===== config.mk =====
export PLATFORM = asap7
export DESIGN_NAME = vending_machine
export DESIGN_NICKNAME = d
export VERILOG_FILES = /design/src/rtl/vending_machine.sv
export SDC_FILE = /design/constraint.sdc
export NUM_CORES = 1
export LEC_CHECK = 0
export ABC_AREA = 1
export BUFFER_PORTS_ARGS = -buffer_cell BUFx2_ASAP7_75t_R
export CORE_ASPECT_RATIO = 0.9
export CORE_MARGIN = 0.5
export CORE_UTILIZATION = 50
export CORNER = WC
export CTS_BUF_LIST = BUFx16f_ASAP7_75t_R
export DETAILED_ROUTE_END_ITERATION = 10
export GPL_ROUTABILITY_DRIVEN = 0
export GPL_TIMING_DRIVEN = 1
export PLACE_DENSITY = 0.67
export SETUP_SLACK_MARGIN = 10.0
export SYNTH_ARGS = -nofsm -noshare
export SYNTH_HDL_FRONTEND = slang
export SYNTH_SLANG_ARGS = --single-unit

===== constraint.sdc =====
# times in ps, capacitances in fF
create_clock -name clk -period 1280 [get_ports clk]
set_input_delay 64 -clock clk [delete_from_list [all_inputs] [get_ports clk]]
set_output_delay 64 -clock clk [all_outputs]
set_load 1 [all_outputs]

===== src/rtl/vending_machine.sv =====
// Vending controller: admin path registers items and prices, user path takes coins,
// vends from a 16-entry item table and returns change. Exposes its state number for debug.
module vending_machine #(
    parameter logic [3:0] ADMIN_PSWRD = 4'd0,
    parameter int         BAL_W       = 6
) (
    input  logic       clk,
    input  logic       res,
    input  logic       mode,
    input  logic       ent,
    input  logic [0:3] pswrd,
    input  logic [0:2] mon,
    input  logic [0:3] it_no,
    input  logic       rem,
    input  logic       add_mon,
    output logic       err_pswrd,
    output logic       err_it_no,
    output logic       suc_it_no,
    output logic       suc_rem,
    output logic [0:4] state,
    output logic [0:9] all_led
);

    typedef enum logic [4:0] {
        S_IDLE       = 5'd0,
        S_MODE       = 5'd1,
        S_PWD_IN     = 5'd2,
        S_PWD_CHK    = 5'd3,
        S_ITEM_IN    = 5'd4,
        S_ITEM_CHK   = 5'd5,
        S_ITEM_DUP   = 5'd6,
        S_PRICE_IN   = 5'd7,
        S_ITEM_ADD   = 5'd8,
        S_USER       = 5'd9,
        S_ADD_MON    = 5'd10,
        S_SEL_IN     = 5'd11,
        S_SEL_CHK    = 5'd12,
        S_BAL_CHK    = 5'd13,
        S_VENDED     = 5'd14,
        S_CHANGE_Q   = 5'd15,
        S_CHANGE_OUT = 5'd16
    } state_t;

    state_t           cur, nxt;
    logic             ent_d, add_d, ent_p, add_p, flag_clr;
    logic [3:0]       pswrd_l, it_no_l;
    logic [2:0]       price_l;
    logic [BAL_W-1:0] balance;
    logic [BAL_W:0]   bal_sum;
    logic             tbl_valid [0:15];
    logic [2:0]       tbl_price [0:15];
    logic             sel_valid;
    logic [2:0]       sel_price;
    logic             set_err_pswrd, set_err_it_no, set_suc_it_no, set_suc_rem;
    logic             lat_pswrd, lat_it, lat_price, tbl_wr, bal_add, bal_sub, bal_clr;

    assign sel_valid = tbl_valid[it_no_l];
    assign sel_price = tbl_price[it_no_l];
    assign bal_sum   = {1'b0, balance} + (BAL_W+1)'(mon);
    assign flag_clr  = ent_p | add_p;
    assign state     = cur;

    // Registered rising-edge detectors for the two buttons
    always_ff @(posedge clk or posedge res) begin
        if (res) begin
            ent_d <= 1'b0;
            add_d <= 1'b0;
            ent_p <= 1'b0;
            add_p <= 1'b0;
        end else begin
            ent_d <= ent;
            add_d <= add_mon;
            ent_p <= ent & ~ent_d;
            add_p <= add_mon & ~add_d;
        end
    end

    // State register
    always_ff @(posedge clk or posedge res) begin
        if (res) begin
            cur <= S_IDLE;
        end else begin
            cur <= nxt;
        end
    end

    // Next-state, flag-set and datapath-enable decode
    always_comb begin
        nxt           = cur;
        set_err_pswrd = 1'b0;
        set_err_it_no = 1'b0;
        set_suc_it_no = 1'b0;
        set_suc_rem   = 1'b0;
        lat_pswrd     = 1'b0;
        lat_it        = 1'b0;
        lat_price     = 1'b0;
        tbl_wr        = 1'b0;
        bal_add       = 1'b0;
        bal_sub       = 1'b0;
        bal_clr       = 1'b0;
        case (cur)
            S_IDLE:     if (ent_p) nxt = S_MODE; else nxt = cur;
            S_MODE: begin
                if (ent_p) nxt = mode ? S_PWD_IN : S_USER;
                else       nxt = cur;
            end
            S_PWD_IN: begin
                if (ent_p) begin lat_pswrd = 1'b1; nxt = S_PWD_CHK; end
                else       nxt = cur;
            end
            S_PWD_CHK: begin
                if (pswrd_l == ADMIN_PSWRD) nxt = S_ITEM_IN;
                else begin set_err_pswrd = 1'b1; nxt = S_PWD_IN; end
            end
            S_ITEM_IN: begin
                if (ent_p) begin lat_it = 1'b1; nxt = S_ITEM_CHK; end
                else       nxt = cur;
            end
            S_ITEM_CHK: begin
                if (sel_valid) begin set_err_it_no = 1'b1; nxt = S_ITEM_DUP; end
                else           nxt = S_PRICE_IN;
            end
            S_ITEM_DUP: nxt = S_IDLE;
            S_PRICE_IN: begin
                if (ent_p) begin lat_price = 1'b1; nxt = S_ITEM_ADD; end
                else       nxt = cur;
            end
            S_ITEM_ADD: begin
                tbl_wr        = 1'b1;
                set_suc_it_no = 1'b1;
                nxt           = S_IDLE;
            end
            // Coin insertion wins over enter when both pulse together
            S_USER: begin
                if (add_p)      nxt = S_ADD_MON;
                else if (ent_p) nxt = S_SEL_IN;
                else            nxt = cur;
            end
            S_ADD_MON: begin bal_add = 1'b1; nxt = S_USER; end
            S_SEL_IN: begin
                if (ent_p) begin lat_it = 1'b1; nxt = S_SEL_CHK; end
                else       nxt = cur;
            end
            S_SEL_CHK: begin
                if (sel_valid) nxt = S_BAL_CHK;
                else begin set_err_it_no = 1'b1; nxt = S_SEL_IN; end
            end
            S_BAL_CHK: begin
                if (balance >= BAL_W'(sel_price)) begin
                    bal_sub       = 1'b1;
                    set_suc_it_no = 1'b1;
                    nxt           = S_VENDED;
                end else begin
                    nxt = S_USER;
                end
            end
            S_VENDED:   if (ent_p) nxt = S_CHANGE_Q; else nxt = cur;
            S_CHANGE_Q: begin
                if (ent_p) nxt = rem ? S_CHANGE_OUT : S_USER;
                else       nxt = cur;
            end
            S_CHANGE_OUT: begin bal_clr = 1'b1; set_suc_rem = 1'b1; nxt = S_IDLE; end
            default:    nxt = S_IDLE;
        endcase
    end

    // Input latches, item table, balance and balance thermometer
    always_ff @(posedge clk or posedge res) begin
        if (res) begin
            pswrd_l <= 4'd0;
            it_no_l <= 4'd0;
            price_l <= 3'd0;
            balance <= '0;
            all_led <= 10'd0;
            for (int i = 0; i < 16; i++) begin
                tbl_valid[i] <= 1'b0;
                tbl_price[i] <= 3'd0;
            end
            tbl_valid[0] <= 1'b1;
            tbl_price[0] <= 3'd1;
            tbl_valid[1] <= 1'b1;
            tbl_price[1] <= 3'd2;
        end else begin
            if (lat_pswrd) pswrd_l <= pswrd;
            if (lat_it)    it_no_l <= it_no;
            if (lat_price) price_l <= mon;
            if (tbl_wr) begin
                tbl_valid[it_no_l] <= 1'b1;
                tbl_price[it_no_l] <= price_l;
            end
            if (bal_clr)      balance <= '0;
            else if (bal_add) balance <= bal_sum[BAL_W] ? {BAL_W{1'b1}} : bal_sum[BAL_W-1:0];
            else if (bal_sub) balance <= balance - BAL_W'(sel_price);
            for (int i = 0; i < 10; i++) begin
                all_led[i] <= (32'(balance) > 32'(i));
            end
        end
    end

    // Sticky status flags; a set in the same cycle as a clear takes precedence
    always_ff @(posedge clk or posedge res) begin
        if (res) begin
            err_pswrd <= 1'b0;
            err_it_no <= 1'b0;
            suc_it_no <= 1'b0;
            suc_rem   <= 1'b0;
        end else begin
            err_pswrd <= set_err_pswrd | (err_pswrd & ~flag_clr);
            err_it_no <= set_err_it_no | (err_it_no & ~flag_clr);
            suc_it_no <= set_suc_it_no | (suc_it_no & ~flag_clr);
            suc_rem   <= set_suc_rem   | (suc_rem   & ~flag_clr);
        end
    end

endmodule


# ---- After elaboration in Yosys (flattened, before gate mapping)
# Cells that the tools add are included.
# Widths: inputs -> output; s select.
dict set report classes {
  n_addsub 2
  mul 0
  div 0
  magnitude_cmp 13
  eq_ne 24
  shifts 0
  n_mux 47
  bitwise_logic 16
  n_reduce_logical 6
}
# op n
set ops {}
lappend ops {{$pmux 5 s14} 1}
lappend ops {{$mux 5} 11}
lappend ops {{$bwmux 48} 1}
lappend ops {{$eq 5x4->1 const B} 8}
lappend ops {{$gt 6x3->1 const B} 4}
lappend ops {{$mux 6} 4}
lappend ops {{$mux 3} 6}
lappend ops {{$mux 1} 17}
lappend ops {{$ne 2x2->1 const B} 8}
lappend ops {{$or 16x16->16} 1}
lappend ops {{$eq 5x3->1 const B} 3}
lappend ops {{$bmux 3 s4} 1}
lappend ops {{$demux 3 s4} 1}
lappend ops {{$gt 6x1->1 const B} 2}
lappend ops {{$gt 6x2->1 const B} 2}
lappend ops {{$gt 6x4->1 const B} 2}
lappend ops {{$eq 5x2->1 const B} 2}
lappend ops {{$reduce_and 9->1} 1}
lappend ops {{$add 6x3->7} 1}
lappend ops {{$and 1x1->1} 6}
lappend ops {{$ge 6x3->1} 1}
lappend ops {{$sub 6x3->6} 1}
lappend ops {{$eq 5x1->1 const B} 1}
lappend ops {{$eq 5x5->1 const B} 1}
lappend ops {{other kinds (15)} 22}
dict set report word_totals {
  reg_bits 104
  latchBits 0
  ram_bits 0
  romBits 0
  in_bits 17
  output_inout_bits 19
  wordCells 154
  memories 0
}

# ---- Depth between registers and ports, before layout
dict set report logic_depth {
  word_depth 10
  mapped_depth 15
  ltp_nobuf 14
}

# ---- Worst setup path before layout
# Ideal clock, no wire load.
dict set report synth_timing {
  path_kind {reg-to-reg}
  startpoint {reg it_no_l[0]}
  endpoint {reg balance[4]}
  setup_ps 37.6
  arrival_time_ps 529.8
  required_time_ps 1242.4
  path_slack_ps 712.5
  stages_incl_launch_ff 15
  path_buffers 2
  path_cell_list {DFFASRHQNx1 > BUFx12f > BUFx12f > OR2x4 > AOI21x1 > OAI21x1 > NAND2x2 > INVx1 > NAND2x1 > AND2x2 > AOI21x1 > OAI21x1 > NAND2x2 > OR2x2 > OAI21x1}
}
dict set report synth_via {
  elab_chain_cells 8
  word_cells_on_any_way 12
  classes_between {add/sub: 1; order compare: 1; mux: 8; bitwise: 1; reduce/logical: 1}
}
# element line_no
set synth_rtl {}
lappend synth_rtl {{start, declared} 46} ;# logic [3:0] pswrd_l, it_no_l;
lappend synth_rtl {{start signal, assigned} 185} ;# if (lat_it) it_no_l <= it_no;
lappend synth_rtl {{$not 4->5 (implied by the code) *} 58} ;# assign sel_price = tbl_price[it_no_l];
lappend synth_rtl {{$bmux 3 s4 *} 58}
lappend synth_rtl {{$mux 3 (implied by the code) * (2 in series)} 58}
lappend synth_rtl {{$sub 6x3->6 or $ge 6x3->1 (tied branches)} {193, 149}}
lappend synth_rtl {{$mux 6 or $mux 1 (tied branches)} {193, 149}}
lappend synth_rtl {{$mux 6 or $mux 1 (tied branches)} {192, 101}}
lappend synth_rtl {{$mux 6 or $reduce_bool 3->1 (tied branches)} n/a}
lappend synth_rtl {{end signal, assigned} 192} ;# else if (bal_add) balance <= bal_sum[BAL_W] ? {BAL_W{1'b1}} : bal_sum[BAL_W-1:0];
lappend synth_rtl {{end signal, assigned} 193} ;# else if (bal_sub) balance <= balance - BAL_W'(sel_price);
lappend synth_rtl {{end, declared} 48} ;# logic [BAL_W-1:0] balance;
# Mark *: on every way between the ends. The rest lies on a longest branch, timed or not. The select of a mux whose other input is x is not followed.
# A chain may end at the register's enable or synchronous reset.

# ---- Worst setup path in the final report
dict set report layout_timing {
  startpoint {reg it_no_l[0]}
  endpoint {reg balance[2]}
}
# The elaborated chain is that of the path after synthesis.

==> metrics.md <==
| Metric | Value |
|---|---|
| Max Freq | `1.35 GHz` |
| Critical R2R Launch | `it_no_l[0]` |
| Top cell type's share of synthesized area | `0.453` |
| Cell count after synthesis | `651` |
| Seq/Total Area, Yosys | `0.453` |
| Synth unique cells | `35` |
| Yosys reg bits | `104` |
| Max-Cap Viols | `0` |
| # resized after CTS | `0` |
| Die W | `14.9 um` |
| Area Growth Syn to Fin | `11.9%` |
| Clock power share | `0.219` |
| Setup bufs post-CTS | `0` |
| Final WL | `1590 um` |
| Worst-Margin Slew | `253 ps` |
| ANT nets after route | `0` |
| Most frequent cell after synthesis | `DFFASRHQNx1` |
| Die height | `13.5 um` |
| Crit path required time | `1313 ps` |
| Starting density of the core | `0.507` |
| CTS buffer count | `9` |
| Share of power burned in registers | `0.341` |
| Row count | `46` |
| DIE AREA | `202 um^2` |
| Largest fanout on the critical path | `51` |
| 1st-iter DRT viols | `232` |
| H-tree depth | `3` |
| Most common library cells after synthesis | `DFFASRHQNx1, INVx1, NAND2x1` |
| Drt first pass iters | `3` |
| Worst setup path start | `it_no_l[0]` |
| Nets | `786` |
| First-pass GRT wire length | `2600 um` |
| Slew Limit Fails | `0` |
| Clock Skew | `6.19 ps` |
| RSZ-0062 raised after global routing | `false` |
| Mean Syn Cell Area | `0.134 um^2` |
| Port Buffers | `35` |
| Post-DP HPWL | `1160 um` |
| Peak supply drop | `1130 uV` |
| Min-delay src | `add_mon` |
| Complex-gate fraction of the synthesized area | `0.161` |
| Critical path arrival | `771 ps` |
| Via count | `5756` |
| Worst min path class | `input port to flop` |
| Simple-gate area share of the yosys netlist | `0.275` |
| Core footprint | `172 um^2` |
| Min cycle time layout | `738 ps` |
| Crit end category | `flop` |
| Switching Share | `0.415` |
| Final hold violations | `0` |
| Clock Latency Late Sink | `69 ps` |
| Layout cell share with drive strength beyond 1 | `0.162` |
| Vias in the first global route | `5238` |
| Critical path type | `flop to flop` |
| Psw | `135 uW` |
| Total clock sinks | `104` |
| Drt drc | `0` |
| Comb pwr share | `0.439` |
| Cts-stage hold buffer count | `2` |
| Slew margin rel. | `0.210` |
| # diodes | `0` |
| Top FF cell, synth | `DFFASRHQNx1` |
| Async set or reset register ratio after synthesis | `1.00` |
| Endpoints failing setup | `0` |
| Period utilization | `0.577` |
| Power Dens Cells | `3330 nW/um^2` |
| Largest net degree at the start of global routing | `73` |
| GRT Util Overall | `0.101` |
| Drt wl/cell | `1.84 um` |
| Worst-path clk slew | `21 ps` |
| Adder-cell share of the synthesized area | `0.00703` |
| Reg2Reg Depth | `14` |
| Main area contributors after synthesis | `DFFASRHQNx1, NAND2x1, NOR2x1` |
| Setup TNS | `0 ps` |
| Hold Path Stages | `2` |
| IO Count | `36` |
| Clk root buf | `BUFx16f` |
| Mapped cell area | `87.1 um^2` |
| Crit path launch type | `flop` |
| Synth warn | `1` |
| XOR/XNOR share of the synthesized area | `0.00921` |
| Via density | `6.67` |
| Leakage power | `956 nW` |
| Util after Layout | `0.568` |
| Clk buf depth | `2` |
| Grt ovf | `0` |
| Main combinational cell family by area after synthesis | `simple AND/OR/NAND/NOR gates` |
| Status | `complete, no violations` |
| CTS tree | `done` |
| Leading area contributor after synthesis | `DFFASRHQNx1` |
| Pint | `189 uW` |
-- layout by cell type, fill, tap and decap left out, types with 26 or more instances in the layout --
| cell type | count |
|---|---|
| INVx1 | 95 |
| NOR2x1 | 69 |
| AND3x1 | 33 |
| DFFASRHQNx1 | 104 |
| OR3x1 | 30 |
| TIEHIx1 | 104 |
| OAI21x1 | 26 |
| BUFx2 | 39 |
| AO21x1 | 64 |
| NAND2x1 | 75 |
-- critical path: stages, from the launching register on --
cell and delay [ps]:
DFFASRHQNx1 93, BUFx3 123, INVx4 67, NOR2x1 50, INVx1 27, OAI21x1 24
OAI21x1 20, NAND2x1 27, OAI21x1 32, NAND2x1 31, AOI21x1 37, OAI21x1 54
NAND2x2 46, OR2x2 49, OAI21x1 13
-- cell families after synthesis --
family,after synthesis
flip-flops,104
AND/OR/NAND/NOR,264
other,1
AO/OA/AOI/OAI,136
adder cells (fa/ha/maj),3
XOR/XNOR,5
buffers and inverters,138
-- per-layer routing --
| layer | global-route usage | vias up | wire [um] |
|---|---|---|---|
| M1 | - | 2175 | - |
| M2 | 0.261 | 3244 | 666 |
| M3 | 0.191 | 312 | 770 |
| M4 | 0.0219 | 25 | 129 |
| M5 | 0.0222 | 0 | 26 |
| M6 | 0 | 0 | 0 |
| M7 | 0 | - | 0 |
-- sequential cells by signal (all words and copies together) (netlist names), 3 cells and up --
signal / cells
tbl_price: 48
tbl_valid: 16
all_led: 10
balance: 6
state: 5
it_no_l: 4
pswrd_l: 4
price_l: 3
-- cell type report --
class                   instances  area, um^2
clock inverters                 7        1.06
multi-input cells             408        39.4
flip-flops and latches        104        39.4
fillers                       932        74.2
clock buffers                   9        2.89
repair buffers                 40        2.93
tie cells                     104        4.55
inverters                      99        4.51
well taps                      92        2.68
-- power groups by stage --
stage	combinational [mW]	sequential [mW]	clock [mW]
finish	0.143	0.111	0.0711
floorplan	0.138	0.105	0
global placement	0.140	0.111	0
CTS	0.143	0.111	0.0718
global route	0.150	0.112	0.0739
detailed placement	0.142	0.111	0
-- stage by stage --
step                hold WS, ps  instance area (um^2)  total power, mW  instances  setup WS (ps)
global placement           72.5                  93.4            0.252        845            569
finish                     23.8                  97.5            0.325        863            542
CTS                        21.9                  97.5            0.325        863            541
floorplan                  45.1                  91.6            0.243        754            574
detailed placement         72.6                  93.4            0.254        845            545
global route               21.5                  97.5            0.336        863            508
-- path summary, 6_finish.rpt --
path                                      end  slack (ps)
min in group asynchronous               ent_d          57
worst max register to register     balance[2]         542
max in group asynchronous       tbl_valid[15]         939
worst max-delay path               balance[2]         542
worst min-delay path                    add_d          24
worst min register to register  tbl_valid[11]          82
(Power assumes the default switching activity.)
